**config.mk**
```make
export PLATFORM = ihp-sg13g2
export DESIGN_NAME = decode_queue
export DESIGN_NICKNAME = d
export VERILOG_FILES = /design/src/rtl/decode_queue.sv
export SDC_FILE = /design/constraint.sdc
export NUM_CORES = 1
export LEC_CHECK = 0
export ABC_AREA = 1
export BUFFER_PORTS_ARGS = -buffer_cell sg13g2_buf_4
export CAP_MARGIN = 20
export CORE_ASPECT_RATIO = 1.75
export CORE_MARGIN = 24
export CORE_UTILIZATION = 40
export CTS_BUF_LIST = sg13g2_buf_8 sg13g2_buf_16
export DETAILED_ROUTE_END_ITERATION = 6
export HOLD_SLACK_MARGIN = 0.1
export PLACE_DENSITY = 0.59
export SYNTH_ARGS = -nofsm -noshare
export SYNTH_HDL_FRONTEND = slang
export SYNTH_SLANG_ARGS = --single-unit
```
**constraint.sdc**
```tcl
create_clock -name clk -period 4.11 [get_ports clk]
set_input_delay 0.6165 -clock clk [delete_from_list [all_inputs] [get_ports clk]]
set_output_delay 0.6165 -clock clk [all_outputs]
set_load 0.03 [all_outputs]
```
**src/rtl/decode_queue.sv**
```systemverilog
// decode_queue: RV32I decode stage between fetch and dispatch.
// Fetched {instr, pc, pred_jump} are buffered in a DEPTH-entry FIFO; the head
// (or the incoming instruction when the FIFO is empty) is decoded into a
// registered output slot with a valid/ready handshake.
// Ports:
//   clk, rst_n          clock, asynchronous active-low reset
//   rdy_i               global ready, 0 freezes all state
//   flush_i             synchronous flush of FIFO and output slot
//   if_*                fetch side: valid/ready, instruction, pc, predicted-taken
//   dec_*               decoded output slot: valid/ready handshake plus fields
//   count_o             FIFO occupancy, output slot excluded

package decode_queue_pkg;

  localparam int unsigned XLEN  = 32;
  localparam int unsigned REG_W = 5;

  typedef enum logic [5:0] {
    OP_NOP = 6'd0,
    OP_LUI, OP_AUIPC, OP_JAL, OP_JALR,
    OP_BEQ, OP_BNE, OP_BLT, OP_BGE, OP_BLTU, OP_BGEU,
    OP_LB, OP_LH, OP_LW, OP_LBU, OP_LHU,
    OP_SB, OP_SH, OP_SW,
    OP_ADDI, OP_SLTI, OP_SLTIU, OP_XORI, OP_ORI, OP_ANDI,
    OP_SLLI, OP_SRLI, OP_SRAI,
    OP_ADD, OP_SUB, OP_SLL, OP_SLT, OP_SLTU, OP_XOR, OP_SRL, OP_SRA,
    OP_OR, OP_AND
  } opcode_type_e;

  typedef struct packed {
    logic [XLEN-1:0] instr;
    logic [XLEN-1:0] pc;
    logic            pred_jump;
  } fetch_t;

  typedef struct packed {
    opcode_type_e     optype;
    logic [REG_W-1:0] rd;
    logic [REG_W-1:0] rs1;
    logic [REG_W-1:0] rs2;
    logic [XLEN-1:0]  imm;
    logic [XLEN-1:0]  pc;
    logic             is_ls;
    logic             is_jump;
    logic             pred_jump;
    logic             illegal;
  } dec_t;

endpackage

module decode_queue
  import decode_queue_pkg::*;
#(
  parameter int unsigned DEPTH = 4,
  parameter int unsigned CNT_W = $clog2(DEPTH) + 1
) (
  input  logic                          clk,
  input  logic                          rst_n,
  input  logic                          rdy_i,
  input  logic                          flush_i,
  input  logic                          if_valid_i,
  input  logic [XLEN-1:0]               if_instr_i,
  input  logic [XLEN-1:0]               if_pc_i,
  input  logic                          if_pred_jump_i,
  output logic                          if_ready_o,
  output logic                          dec_valid_o,
  input  logic                          dec_ready_i,
  output decode_queue_pkg::opcode_type_e dec_optype_o,
  output logic [REG_W-1:0]              dec_rd_o,
  output logic [REG_W-1:0]              dec_rs1_o,
  output logic [REG_W-1:0]              dec_rs2_o,
  output logic [XLEN-1:0]               dec_imm_o,
  output logic [XLEN-1:0]               dec_pc_o,
  output logic                          dec_is_ls_o,
  output logic                          dec_is_jump_o,
  output logic                          dec_pred_jump_o,
  output logic                          dec_illegal_o,
  output logic [CNT_W-1:0]              count_o
);

  localparam int unsigned PTR_W = $clog2(DEPTH);

  // RV32I decoder; illegal encodings collapse to a NOP with rd/imm/flags zeroed.
  function automatic dec_t decode(input fetch_t f);
    dec_t        d;
    logic [31:0] i;
    logic [2:0]  f3;
    logic [6:0]  f7;
    logic [31:0] imm_i, imm_s, imm_b, imm_u, imm_j;
    i     = f.instr;
    f3    = i[14:12];
    f7    = i[31:25];
    imm_i = {{20{i[31]}}, i[31:20]};
    imm_s = {{20{i[31]}}, i[31:25], i[11:7]};
    imm_b = {{19{i[31]}}, i[31], i[7], i[30:25], i[11:8], 1'b0};
    imm_u = {i[31:12], 12'b0};
    imm_j = {{11{i[31]}}, i[31], i[19:12], i[20], i[30:21], 1'b0};
    d           = '0;
    d.optype    = OP_NOP;
    d.rd        = i[11:7];
    d.rs1       = i[19:15];
    d.rs2       = i[24:20];
    d.pc        = f.pc;
    d.pred_jump = f.pred_jump;
    case (i[6:0])
      7'b0110111: begin d.optype = OP_LUI;   d.imm = imm_u; end
      7'b0010111: begin d.optype = OP_AUIPC; d.imm = imm_u; end
      7'b1101111: begin d.optype = OP_JAL;   d.imm = imm_j; d.is_jump = 1'b1; end
      7'b1100111: begin
        d.optype  = OP_JALR;
        d.imm     = imm_i;
        d.is_jump = 1'b1;
        d.illegal = (f3 != 3'b000);
      end
      7'b1100011: begin
        d.imm     = imm_b;
        d.rd      = '0;
        d.is_jump = 1'b1;
        case (f3)
          3'b000:  d.optype = OP_BEQ;
          3'b001:  d.optype = OP_BNE;
          3'b100:  d.optype = OP_BLT;
          3'b101:  d.optype = OP_BGE;
          3'b110:  d.optype = OP_BLTU;
          3'b111:  d.optype = OP_BGEU;
          default: d.illegal = 1'b1;
        endcase
      end
      7'b0000011: begin
        d.imm   = imm_i;
        d.is_ls = 1'b1;
        case (f3)
          3'b000:  d.optype = OP_LB;
          3'b001:  d.optype = OP_LH;
          3'b010:  d.optype = OP_LW;
          3'b100:  d.optype = OP_LBU;
          3'b101:  d.optype = OP_LHU;
          default: d.illegal = 1'b1;
        endcase
      end
      7'b0100011: begin
        d.imm   = imm_s;
        d.rd    = '0;
        d.is_ls = 1'b1;
        case (f3)
          3'b000:  d.optype = OP_SB;
          3'b001:  d.optype = OP_SH;
          3'b010:  d.optype = OP_SW;
          default: d.illegal = 1'b1;
        endcase
      end
      7'b0010011: begin
        d.imm = imm_i;
        case (f3)
          3'b000: d.optype = OP_ADDI;
          3'b010: d.optype = OP_SLTI;
          3'b011: d.optype = OP_SLTIU;
          3'b100: d.optype = OP_XORI;
          3'b110: d.optype = OP_ORI;
          3'b111: d.optype = OP_ANDI;
          3'b001: begin
            d.imm     = {27'b0, i[24:20]};
            d.optype  = OP_SLLI;
            d.illegal = (f7 != 7'b0000000);
          end
          default: begin
            d.imm = {27'b0, i[24:20]};
            if (f7 == 7'b0000000)      d.optype  = OP_SRLI;
            else if (f7 == 7'b0100000) d.optype  = OP_SRAI;
            else                       d.illegal = 1'b1;
          end
        endcase
      end
      7'b0110011: begin
        case ({f7, f3})
          10'b0000000_000: d.optype = OP_ADD;
          10'b0100000_000: d.optype = OP_SUB;
          10'b0000000_001: d.optype = OP_SLL;
          10'b0000000_010: d.optype = OP_SLT;
          10'b0000000_011: d.optype = OP_SLTU;
          10'b0000000_100: d.optype = OP_XOR;
          10'b0000000_101: d.optype = OP_SRL;
          10'b0100000_101: d.optype = OP_SRA;
          10'b0000000_110: d.optype = OP_OR;
          10'b0000000_111: d.optype = OP_AND;
          default:         d.illegal = 1'b1;
        endcase
      end
      7'b0001111: d.rd = '0;  // FENCE: legal, no architectural effect here
      default:    d.illegal = 1'b1;
    endcase
    if (d.illegal) begin
      d.optype  = OP_NOP;
      d.rd      = '0;
      d.imm     = '0;
      d.is_ls   = 1'b0;
      d.is_jump = 1'b0;
    end
    return d;
  endfunction

  fetch_t           mem_q [DEPTH];
  logic [PTR_W-1:0] wr_ptr_q, wr_ptr_d;
  logic [PTR_W-1:0] rd_ptr_q, rd_ptr_d;
  logic [CNT_W-1:0] count_q, count_d;
  logic             dec_valid_q, dec_valid_d;
  dec_t             dec_q, dec_d;

  fetch_t if_entry;
  fetch_t slot_src;
  dec_t   slot_dec;
  logic   push, slot_load, fifo_empty, pop, bypass, fifo_wr;

  assign if_entry   = '{instr: if_instr_i, pc: if_pc_i, pred_jump: if_pred_jump_i};
  // No pop-through when full: readiness depends only on current occupancy.
  assign if_ready_o = rdy_i && !flush_i && (count_q != CNT_W'(DEPTH));
  assign push       = if_valid_i && if_ready_o;
  assign slot_load  = rdy_i && !flush_i && (!dec_valid_q || dec_ready_i);
  assign fifo_empty = (count_q == '0);
  assign pop        = slot_load && !fifo_empty;
  assign bypass     = slot_load && fifo_empty && push;
  assign fifo_wr    = push && !bypass;

  // Single decoder shared by the FIFO head and the bypass path.
  assign slot_src = fifo_empty ? if_entry : mem_q[rd_ptr_q];
  assign slot_dec = decode(slot_src);

  // Next-state for pointers, occupancy and output slot.
  always_comb begin
    wr_ptr_d    = wr_ptr_q;
    rd_ptr_d    = rd_ptr_q;
    count_d     = count_q;
    dec_valid_d = dec_valid_q;
    dec_d       = dec_q;
    if (rdy_i && flush_i) begin
      wr_ptr_d    = '0;
      rd_ptr_d    = '0;
      count_d     = '0;
      dec_valid_d = 1'b0;
    end else begin
      if (slot_load) begin
        if (pop || bypass) begin
          dec_d       = slot_dec;
          dec_valid_d = 1'b1;
        end else begin
          dec_valid_d = 1'b0;
        end
      end
      if (pop)     rd_ptr_d = rd_ptr_q + PTR_W'(1);
      if (fifo_wr) wr_ptr_d = wr_ptr_q + PTR_W'(1);
      count_d = count_q + CNT_W'(fifo_wr) - CNT_W'(pop);
    end
  end

  // Control and slot registers.
  always_ff @(posedge clk or negedge rst_n) begin
    if (!rst_n) begin
      wr_ptr_q    <= '0;
      rd_ptr_q    <= '0;
      count_q     <= '0;
      dec_valid_q <= 1'b0;
      dec_q       <= '0;
    end else begin
      wr_ptr_q    <= wr_ptr_d;
      rd_ptr_q    <= rd_ptr_d;
      count_q     <= count_d;
      dec_valid_q <= dec_valid_d;
      dec_q       <= dec_d;
    end
  end

  // FIFO storage; contents are don't-care until written.
  always_ff @(posedge clk) begin
    if (fifo_wr) mem_q[wr_ptr_q] <= if_entry;
  end

  assign dec_valid_o     = dec_valid_q;
  assign dec_optype_o    = dec_q.optype;
  assign dec_rd_o        = dec_q.rd;
  assign dec_rs1_o       = dec_q.rs1;
  assign dec_rs2_o       = dec_q.rs2;
  assign dec_imm_o       = dec_q.imm;
  assign dec_pc_o        = dec_q.pc;
  assign dec_is_ls_o     = dec_q.is_ls;
  assign dec_is_jump_o   = dec_q.is_jump;
  assign dec_pred_jump_o = dec_q.pred_jump;
  assign dec_illegal_o   = dec_q.illegal;
  assign count_o         = count_q;

endmodule

```
Word level (Yosys, flattened, before mapping)
Memories as Yosys holds them, arrays and structs flattened.
Index checks and enable logic that the tools add are counted.
Word-level totals
  memories kept: 1
  input port bits: 71
  bits in writable memories: 260
  flip-flop bits (word level): 97
  logic and storage cells: 119
Memories
  mem_q: depth 4, bits a word 65, rd ports 1, clocked after Yosys merged registers in 0, write ports 1, RTL line 202  | fetch_t mem_q [DEPTH];
Cells by class
  $add $sub $neg: 4
  mux-type cells: 35
  bitwise gates (word level): 1
  reduce and logical (&&, ||, !) cells: 36
  equal/unequal tests: 28
Operator list (count)
  $pmux W32 S6: 1
  $mux W65: 1
  $mux W32: 2
  $pmux W6 S10: 1
  $pmux W6 S9: 1
  $eq A10 B3 Y1 const B: 4
  $pmux W5 S7: 1
  $eq A7 B6 Y1 const B: 4
  $pmux W4 S6: 1
  $eq A7 B7 Y1 const B: 3
  $eq A10 B2 Y1 const B: 2
  $eq A10 B9 Y1 const B: 2
  $pmux W4 S5: 1
  $mux W5: 3
  $pmux W5 S3: 1
  $eq A7 B5 Y1 const B: 2
  $mux W1: 13
  $eq A3 B3 Y1 const B: 4
  $reduce_or A6 Y1: 2
  $mux W11: 1
  $eq A10 B1 Y1 const B: 1
  $logic_not A10 Y1: 1
  $mux W2: 5
  $reduce_or A10 Y1: 1
  25 further kinds: 46

Longest topological paths before layout
Gate-level depths: netlist of run 1.
  depth in word-level cells: 10
  mapped depth: 22

Worst setup path before layout of run 1
OpenSTA, ideal clock, no wires.
  path kind: in2reg
  start point: input rdy_i
  end point: memory mem_q[3][10] (netlist name)
  path slack: 2068 ps
  data arrival time: 1912 ps
  buffers on the path: 3
  stages: 12
  cells stage by stage: nor2b_1 inv_1 a21oi_1 nand2_1 a21oi_1 inv_1 nor2b_1 nand2_1 buf_1 buf_1 buf_1 o21ai_1
Between the ends
  word-level cells in the longest chain between the ends: 8
  elaborated cells on any way between the ends: 10
  those cells by class: 2 x mux; 8 x reduce/logical
RTL lines
  start: declaration: RTL line 59  | input logic rdy_i,
  $logic_and A1 B1 Y1 * (2 in a row): RTL line 216  | assign if_ready_o = rdy_i && !flush_i && (count_q != CNT_W'(DEPTH));
  named net if_ready_o: RTL line 65  | output logic if_ready_o,
  $logic_and A1 B1 Y1 *: RTL line 217  | assign push = if_valid_i && if_ready_o;
  $logic_and A1 B1 Y1: RTL line 221  | assign bypass = slot_load && fifo_empty && push;
  $logic_not A1 Y1: RTL line 222  | assign fifo_wr = push && !bypass;
  $logic_and A1 B1 Y1 *: RTL line 222
  $mux W1 *: RTL line 274  | if (fifo_wr) mem_q[wr_ptr_q] <= if_entry;
  $mux W1 (implied by the code) *: RTL line 274
  end: declaration: RTL line 202
The timed path passes the listed nets; every way through them passes the cells marked *.

Final worst setup path of run 1
  start point: register count_q[1], in the netlist count_o[1]
  end point: register dec_q, in the netlist dec_rd_o[0]
Between the ends
  word-level cells in the longest chain between the ends: 8
  elaborated cells on any way between the ends: 60
  those cells by class: 28 x eq/ne; 11 x mux; 21 x reduce/logical
RTL lines
  start: declaration: RTL line 205  | logic [CNT_W-1:0] count_q, count_d;
  start signal: assignment: RTL line 266  | count_q <= count_d;
  $logic_not A3 Y1: RTL line 219  | assign fifo_empty = (count_q == '0);
  $mux W65: RTL line 225  | assign slot_src = fifo_empty ? if_entry : mem_q[rd_ptr_q];
  $eq A7 B6 Y1: RTL line 169  | else if (f7 == 7'b0100000) d.optype = OP_SRAI;
  $mux W1: RTL line 169
  $mux W1: RTL line 168  | if (f7 == 7'b0000000) d.optype = OP_SRLI;
  $pmux W1 S2: RTL line 154  | case (f3)
  $pmux W1 S7: RTL line 105  | case (i[6:0])
  $mux W11: RTL line 192  | if (d.illegal) begin
  end signal: assignment: RTL line 262  | dec_q <= '0;
  end signal: assignment: RTL line 268  | dec_q <= dec_d;
  end: declaration: RTL line 207  | dec_t dec_q, dec_d;
Parallel ways exist; a longest one is shown, timed or not.
A chain may end at the register's enable or synchronous reset.

==> results.json, run 1 <==
{
  "critPathArrivalTime_ps": 3190,
  "avgSynthCellArea_sq_um": 15.9,
  "cts_buffer_depth": 3,
  "h-tree-depth": 3,
  "cts_setup_buffers": 0,
  "wl_mm": 72.4,
  "hpwl_mm": 57.6,
  "register_area_sq_um": 17500,
  "timing.hold.ws_ps": 285,
  "drc": 0,
  "die_y_microns": 416,
  "path_cells": "nor3_2 -> buf_1 -> buf_1 -> buf_1 -> buf_1 -> a21oi_1 -> nand3_1 -> nand2_2 -> buf_1 -> inv_1 -> nor2_1 -> nand3_1 -> nor2b_1 -> nor3_1 -> nand2_1 -> nor2b_2 -> buf_1 -> buf_1 -> buf_1 -> nand3_1 -> nand2_1",
  "synth_area_sq_um": 31000,
  "max_freq_mhz": 329,
  "drtIter0Drc": 828,
  "leakage_nw": 2610,
  "skew_ps": 8.47,
  "drv_slew": 0,
  "die_area_sq_um": 107000,
  "syn_to_final_growth_pct": 22.2,
  "initial_core_util": 0.406,
  "slew_headroom": 0.844,
  "path_clk_slew_ps": 30,
  "synth.distinct_cells": 32,
  "gp_congestion": 0.499,
  "synth.area.top_cells": "dfrbpq_1 57%, nand2_1 12%, o21ai_1 11%",
  "io_pins": 165,
  "num_rows": 96,
  "ir_drop_uv": 3980,
  "design.final.nets": 2563,
  "grt_pass1_vias": 14900,
  "firstDrtPassIters": 5,
  "critical_path_class": "reg2reg",
  "post-route-min-period_ps": 3040,
  "drtAntennaViolNets": 0,
  "maxCapViolations": 0,
  "cts_sinks": 357,
  "antenna_found_initial": 0,
  "ys_seq_area_frac": 0.565,
  "diodes": 0,
  "synth_area_leader_cell": "dfrbpq_1",
  "slowest_delay_ps": 270,
  "fanout_violations": 0,
  "io_buffers": 164,
  "ys_seq_elements": 357,
  "hold_buffers": 0,
  "worst_pin_slew_ps": 392,
  "cp-end-kind": "flip-flop",
  "cts_tree": "done",
  "nFillCells": 4499,
  "multi_input_area_sq_um": 11200,
  "clkLatencyLatePin_ps": 280,
  "avgRoutedWirePerCell_microns": 29.0,
  "setup_viol": 0,
  "ctsResizeCount": 0,
  "cts_buffers": 54,
  "nWellTaps": 0,
  "die_w_microns": 258,
  "synth_top_area_frac": 0.565,
  "via_per_inst": 5.92,
  "grt_max_degree": 9,
  "cp_max_fo": 8,
  "grt_pass1_wl_mm": 108,
  "hold_class": "reg2reg",
  "dp_slack_ps": 1120,
  "overflow": 0,
  "yosysWarnings": 1,
  "cp_slowest_cell": "dfrbpq_1",
  "power_density_nw_per_um2": 338,
  "root_buffer": "buf_16",
  "grt.total_usage": 0.0884,
  "hold_viol": 0,
  "synth_cells": 1952,
  "drive_gt1_frac": 0.105,
  "rsz0062_at_grt": "no",
  "status": "finished clean",
  "crit_top_cell": "buf_1",
  "required_ps": 4260,
  "final.setup.tns_ps": 0,
  "crit_path_start_kind": "flip-flop",
  "core_sq_um": 76300,
  "vias": 14800,
  "post-route-period-util": 0.738,
  "worst_slack_ps": 1070
}
-- path summary, 6_finish.rpt --
check,slack (ps),to,cells past startpoint,startpoint
max,1070,dec_rd_o[0],21,count_o[1]
min,290,mem_q[0][45],2,mem_q[0][45]
max reg2reg,1070,dec_rd_o[0],21,count_o[1]
min reg2reg,290,mem_q[0][45],2,mem_q[0][45]
max in group asynchronous,2740,dec_rs1_o[3],5,rst_n
min in group asynchronous,570,dec_pc_o[5],1,rst_n
-- cell usage after synthesis, drive strengths merged --
library cell,instances
nor2,99
nor2b,43
tiehi,1
a21o,4
dfrbpq,357
mux2,3
buf,131
o21ai,365
nand2b,13
nand2,508
a221oi,5
a21oi,81
a22oi,90
inv,151
nand4,3
xnor2,2
and2,1
nand3,73
and3,3
nor3,17
and4,2
-- through the flow --
step | total power [mW] | util | cell area (sq um) | cells
floorplan | 8.74 | - | 32800 | 2211
global placement | 9.71 | 0.461 | 35200 | 2436
detailed placement | 9.77 | 0.461 | 35200 | 2436
CTS | 12.9 | 0.496 | 37800 | 2494
global route | 13.4 | 0.496 | 37800 | 2494
finish | 12.8 | 0.496 | 37800 | 2494
-- cell type report --
type,count,area share
inverters,151,0.0225
clock buffers,58,0.0690
tie cells,260,0.0499
multi-input cells,1312,0.296
flip-flops and latches,357,0.462
repair buffers,356,0.0998
-- critical path, delay by kind of cell (launching register included) --
family / cells / cell delay (ps)
AOI/OAI and AO/OA: 1 / 90
DFF: 1 / 270
and+or+nand+nor: 11 / 1100
buffers and inverters: 9 / 1470
-- layer usage --
layer / vias to the layer above / GRT usage / wire, microns
Metal5: - / 0 / 24
Metal4: 2 / 0.0105 / 4040
Metal3: 372 / 0.127 / 29200
Metal2: 6811 / 0.227 / 39100
Metal1: 7575 / - / -
-- where the power goes --
part / total, mW / internal (mW) / switching [mW]
combinational: 3.17 / 1.11 / 2.06
clock: 3.08 / 2.03 / 1.05
sequential: 6.54 / 6.15 / 0.389
total: 12.8 / 9.29 / 3.50
-- kinds of logic after synthesis --
| family | share of synthesized area |
|---|---|
| AND/OR/NAND/NOR | 0.193 |
| AO/OA/AOI/OAI | 0.166 |
| flip-flops | 0.565 |
| buffers and inverters | 0.0726 |
| multiplexers | 0.00176 |
| XOR/XNOR | 0.000938 |
| other | 0.000235 |
-- layout by cell type (no fill, tap or decap), drive strengths merged --
master	n
and2	1
a21o	4
o21ai	365
a22oi	90
and3	3
nand4	3
nor3	17
nor2	99
tiehi	260
a21oi	81
inv	151
nand2	508
nor2b	43
nand3	73
dfrbpq	357
a221oi	5
nand2b	13
buf	414
xnor2	2
and4	2
mux2	3
-- registers in the layout, summed over array words and instances (netlist names) --
signal and cells:
dec_rs1_o 5, count_o 3, rd_ptr_q 2, dec_valid_o 1, dec_rs2_o 5, dec_rd_o 5, wr_ptr_q 2, dec_is_ls_o 1
dec_optype_o 6, dec_pc_o 32, dec_illegal_o 1, dec_imm_o 32, dec_pred_jump_o 1, dec_is_jump_o 1, mem_q 260
Note: power is estimated with default switching activity, not from simulation.
==> run 2: changes to the inputs <==
Settings changed: ABC_AREA 1 to 0.
Clock period 4.11 ns to 3 ns, I/O delays scaled along.
==> run 2 against run 1 <==
  * Maximum frequency increased by 21%
  * Area after synthesis is 4.7% higher
  * Total power is 39% higher
  * Synthesized cell count shrank 24%
  * Hold slack worse by 4.1 ps
  * Critical path type unchanged
  * Highest routed layer unchanged
==> results.json, run 2 <==
{
  "status": "finished clean",
  "ir_drop_uv": 14400,
  "root_buffer": "buf_16",
  "worst_pin_slew_ps": 506,
  "power_density_nw_per_um2": 461,
  "cts_sinks": 357,
  "power_frac_seq": 0.506,
  "synth_top_area_frac": 0.540,
  "ys_seq_area_frac": 0.540,
  "post-route-period-util": 0.834,
  "clkPwrFrac": 0.238,
  "avgRoutedWirePerCell_microns": 33.4,
  "core_sq_um": 79700,
  "maxCapViolations": 0,
  "avgSynthCellArea_sq_um": 22.0,
  "hold_class": "reg2reg",
  "largest-register": "mem_q",
  "critical_path_class": "reg2reg",
  "drv_slew": 0,
  "grt_pass1_vias": 12900,
  "max_freq_mhz": 400,
  "required_ps": 3150,
  "die_y_microns": 424,
  "ctsResizeCount": 0,
  "timing.hold.ws_ps": 281,
  "p_switching_mw": 4.19,
  "via_per_inst": 6.22,
  "grt_max_degree": 9,
  "drive_gt1_frac": 0.127,
  "cts_tree": "done",
  "hold_viol": 0,
  "slew_headroom": 0.798,
  "synth_area_leader_cell": "dfrbpq_1",
  "grt.total_usage": 0.0765,
  "p_sw_frac": 0.236,
  "final_cell_mix": "357 x dfrbpq_1, 290 x mux2_1, 260 x tiehi",
  "crit_path_start_kind": "flip-flop",
  "drtIter0Drc": 708,
  "yosysMostFrequentCell": "dfrbpq_1",
  "cts_buffers": 54,
  "top_layer_used": "Metal5",
  "cp-end-kind": "flip-flop",
  "io_buffers": 164,
  "combPwrFrac": 0.257,
  "design.final.nets": 2002,
  "wl_mm": 64.6,
  "diodes": 0,
  "grt_pass1_wl_mm": 97.7,
  "synth.area.top_cells": "dfrbpq_1 54%, mux2_1 16%, mux4_1 8.2%",
  "h-tree-depth": 3,
  "nFillCells": 4483,
  "final_common_cell": "dfrbpq_1",
  "final.setup.tns_ps": 0,
  "metal2Wirelength_mm": 35.7,
  "yosysWarnings": 1,
  "die_w_microns": 263,
  "synth.distinct_cells": 39,
  "syn_to_final_growth_pct": 19.0,
  "rsz0062_at_grt": "no",
  "firstDrtPassIters": 4,
  "path_clk_slew_ps": 20,
  "internal_power_mw": 13.6,
  "post-route-min-period_ps": 2500,
  "setup_viol": 0,
  "ys_seq_elements": 357,
  "drc": 0,
  "vias": 12000,
  "critPathArrivalTime_ps": 2650,
  "wl_metal3_mm": 26.4,
  "fanout_violations": 0,
  "io_pins": 165,
  "synth_area_sq_um": 32400,
  "synth_cells": 1475,
  "metal4_length_mm": 2.44,
  "leakage_nw": 2820,
  "synthFlopType": "dfrbpq_1",
  "nWellTaps": 0,
  "yosys-top-cells-count": "357 x dfrbpq_1, 290 x mux2_1, 135 x nand2_1",
  "clkLatencyLatePin_ps": 280,
  "num_rows": 98,
  "gp_congestion": 0.522,
  "fin_util": 0.484,
  "cp_max_fo": 8,
  "cts_setup_buffers": 0,
  "hold_buffers": 0,
  "largest_reg_flops": 260,
  "hpwl_mm": 50.5,
  "die_area_sq_um": 112000,
  "drtAntennaViolNets": 0,
  "skew_ps": 7.14,
  "cts_buffer_depth": 3,
  "antenna_found_initial": 0,
  "initial_core_util": 0.407,
  "overflow": 0
}
-- run 2: cell types whose count changed in the layout (fill, tap and decap cells not counted), moves of 12 or more --
cell,delta
mux4_1,+70
nor2_1,-35
nor2_2,-12
buf_1,-37
a22oi_1,-63
a21oi_1,-14
nand2_1,-362
and2_1,+51
o21ai_1,-261
inv_1,-129
mux2_1,+287
nand3_1,-43
nor2b_1,-26
buf_2,+13
-- run 2: path summary, 6_finish.rpt --
kind	slack, ps	cells after the start	startpoint	end
setup / recovery	500	11	count_o[2]	dec_imm_o[23]
hold / removal	280	2	dec_pc_o[5]	dec_pc_o[5]
setup reg to reg	500	11	count_o[2]	dec_imm_o[23]
hold reg to reg	280	2	dec_pc_o[5]	dec_pc_o[5]
max in group asynchronous	1880	4	rst_n	dec_pc_o[25]
min in group asynchronous	380	1	rst_n	dec_rs2_o[0]
-- run 2: layout make-up --
| type | instances | area, sq um | area share |
|---|---|---|---|
| flip-flops and latches | 357 | 17500 | 0.454 |
| multi-input cells | 911 | 12900 | 0.334 |
| clock buffers | 58 | 2610 | 0.0677 |
| inverters | 15 | 81.6 | 0.00212 |
| repair buffers | 332 | 3620 | 0.0940 |
| tie cells | 260 | 1890 | 0.0489 |
-- run 2: cell families (layout without fill, tap and decap cells) --
| kind of cell | after synthesis | in the layout | synth area share |
|---|---|---|---|
| other | 1 | 260 | 0.000224 |
| DFF | 357 | 357 | 0.540 |
| buffers and inverters | 206 | 405 | 0.0630 |
| AOI/OAI and AO/OA | 215 | 215 | 0.0642 |
| muxes | 361 | 361 | 0.245 |
| and+or+nand+nor | 329 | 329 | 0.0847 |
| xor gates and xnor gates | 6 | 6 | 0.00269 |
-- run 2: through the flow --
| step | power, mW | setup WS [ps] | area [sq um] | instances |
|---|---|---|---|---|
| 6_report | 17.8 | 499 | 38600 | 1933 |
| 5_1_grt | 18.5 | 301 | 38600 | 1933 |
| 4_1_cts | 17.9 | 517 | 38600 | 1933 |
| 3_5_place_dp | 13.6 | 521 | 35900 | 1875 |
| 3_3_place_gp | 13.5 | 631 | 35900 | 1875 |
| 2_1_floorplan | 12.3 | 1150 | 34300 | 1734 |
-- run 2: power by group through the flow --
stage	Clock (mW)	Sequential, mW	Combinational, mW
floorplan	0	9.17	3.13
global placement	0	9.01	4.54
detailed placement	0	9.05	4.58
CTS	4.29	8.99	4.61
global route	4.45	9.10	4.97
finish	4.22	8.98	4.56
-- run 2: layer usage --
metal / track usage / vias to the layer above
Metal1: - / 6217
Metal2: 0.202 / 5552
Metal3: 0.110 / 249
Metal4: 0.00446 / 3
Metal5: 0 / -
-- run 2: worst max-delay path: stages, from the launching register on --
cell and delay [ps]:
dfrbpq_1 250, or3_1 310, buf_2 200, and2_1 90, a21oi_1 230, buf_1 200
nand2_1 100, nand2_2 60, nand3_1 400, a21oi_2 220, buf_1 190, a22oi_1 110
==> run 3: changes to the inputs <==
Settings changed: ABC_AREA 0 to 1, PLACE_DENSITY 0.59 to 0.61.
Clock period 3 ns to 2.2 ns, I/O delays scaled along.
==> run 3 against run 2 <==
  * Utilization is 2.7 points higher
  * Largest power group unchanged
  * First-iteration DRC count is 38% higher
  * Setup slack worse by 350 ps
  * Sequential power rose by 36%
  * Non-clock buffer count grew 137
  * Global-route usage rose by 1.4 points
==> results.json, run 3 (same netlist as run 1, synthesis figures left out) <==
{
  "cts_tree": "done",
  "register_area_sq_um": 17500,
  "drtAntennaViolNets": 0,
  "die_area_sq_um": 107000,
  "required_ps": 2350,
  "fin_util": 0.511,
  "initial_core_util": 0.406,
  "wl_mm": 74.0,
  "grt_pass1_vias": 15100,
  "multi_input_area_sq_um": 11200,
  "cts_buffer_depth": 3,
  "final.setup.tns_ps": 0,
  "cp_max_fo": 8,
  "rsz0062_at_grt": "no",
  "critPathArrivalTime_ps": 2200,
  "r2r-start": "count_o[2]",
  "drc": 0,
  "hpwl_mm": 58.9,
  "crit_path_start_kind": "flip-flop",
  "fanout_violations": 0,
  "avgRoutedWirePerCell_microns": 28.4,
  "clkLatencyLatePin_ps": 280,
  "r2r_end": "dec_pc_o[8]",
  "h-tree-depth": 3,
  "skew_ps": 9.22,
  "cts_sinks": 357,
  "metal4_usage": 0.0117,
  "hold_viol": 0,
  "use_metal3": 0.124,
  "post-route-min-period_ps": 2050,
  "io_pins": 165,
  "reg2reg_depth": 13,
  "grt_max_degree": 9,
  "die_y_microns": 416,
  "via_per_inst": 5.90,
  "final_cell_mix": "496 x nand2_1, 365 x o21ai_1, 355 x dfrbpq_1",
  "diodes": 0,
  "maxCapViolations": 0,
  "grt.total_usage": 0.0902,
  "power_mw": 24.6,
  "die_w_microns": 258,
  "metal2_usage": 0.238,
  "status": "finished clean",
  "vias": 15400,
  "syn_to_final_growth_pct": 26.0,
  "drv_slew": 0,
  "setup_viol": 0,
  "post-route-period-util": 0.931,
  "root_buffer": "buf_16",
  "nWellTaps": 0,
  "ir_drop_uv": 41100,
  "hold_class": "in2async",
  "leakage_nw": 2530,
  "cts_buffers": 54,
  "drive_gt1_frac": 0.126,
  "slew_headroom": 0.863,
  "path_clk_slew_ps": 20,
  "largest_reg_flops": 260,
  "grt_pass1_wl_mm": 110,
  "gp_congestion": 0.519,
  "power_density_nw_per_um2": 630,
  "drtIter0Drc": 976,
  "grt_busiest_layer": "Metal2",
  "firstDrtPassIters": 4,
  "r2r_slack_ps": 150,
  "cp-end-kind": "flip-flop",
  "nFillCells": 4508,
  "core_sq_um": 76300,
  "final_common_cell": "nand2_1",
  "critical_path_class": "reg2reg",
  "largest-register": "mem_q",
  "design.final.nets": 2676,
  "num_rows": 96,
  "max_freq_mhz": 488,
  "overflow": 0,
  "io_buffers": 164,
  "antenna_found_initial": 0,
  "worst_pin_slew_ps": 343
}
-- run 3: layout make-up --
type,instances,share of cell area
clock buffers,58,0.0669
flip-flops and latches,357,0.448
repair buffers,469,0.127
inverters,151,0.0219
multi-input cells,1312,0.288
tie cells,260,0.0484
-- run 3: how the worst max path moves through the flow --
stage | slack [ps] | end | depth (start not counted) | start
final | 150 | dec_pc_o[8] | 13 | count_o[2]
after global routing | 7 | dec_imm_o[28] | 19 | rd_ptr_q[1]
after CTS | 20 | dec_imm_o[12] | 14 | count_o[2]
after detailed placement | -130 | dec_pc_o[12] | 16 | rdy_i
after global placement | -20 | dec_optype_o[1] | 15 | rd_ptr_q[1]
after floorplan | 410 | dec_imm_o[17] | 17 | count_o[1]
-- run 3: critical path, stage by stage, from the launching register on --
cell	delay (ps)
dfrbpq_1	220
nor3_2	160
buf_1	100
buf_2	120
nand4_1	190
nand2_1	130
buf_2	190
buf_2	200
buf_8	110
buf_1	150
buf_2	170
buf_1	90
o21ai_1	50
o21ai_1	40
-- run 3: power breakdown --
group | total (mW) | switching [mW] | internal (mW)
sequential | 12.2 | 0.729 | 11.5
clock | 5.75 | 1.95 | 3.80
combinational | 6.62 | 4.08 | 2.54
total | 24.6 | 6.75 | 17.8
-- run 3: what timing repair did --
action | CTS | global route
cloned | 0 | 0
pin swaps | 2 | 5
gates resized for setup | 0 | 21
endpoints found under the setup margin | 36 | 51
setup buffers | 6 | 7
hold buffers | 0 | 0
-- run 3: metrics by stage --
| stage | std cells | setup slack [ps] | area [sq um] | hold slack [ps] |
|---|---|---|---|---|
| finish | 2607 | 151 | 39000 | 281 |
| global route | 2607 | 6.70 | 39000 | 238 |
| global placement | 2534 | -15.7 | 36200 | 277 |
| floorplan | 2211 | 409 | 32800 | 266 |
| detailed placement | 2536 | -133 | 36200 | 279 |
| CTS | 2600 | 22.2 | 38900 | 244 |
-- run 3: metal layers --
metal | wire (microns) | up-vias | part of all wire
Metal5 | 33 | - | 0.00045
Metal3 | 28900 | 460 | 0.39
Metal1 | - | 7818 | -
Metal2 | 40500 | 7092 | 0.55
Metal4 | 4460 | 10 | 0.060
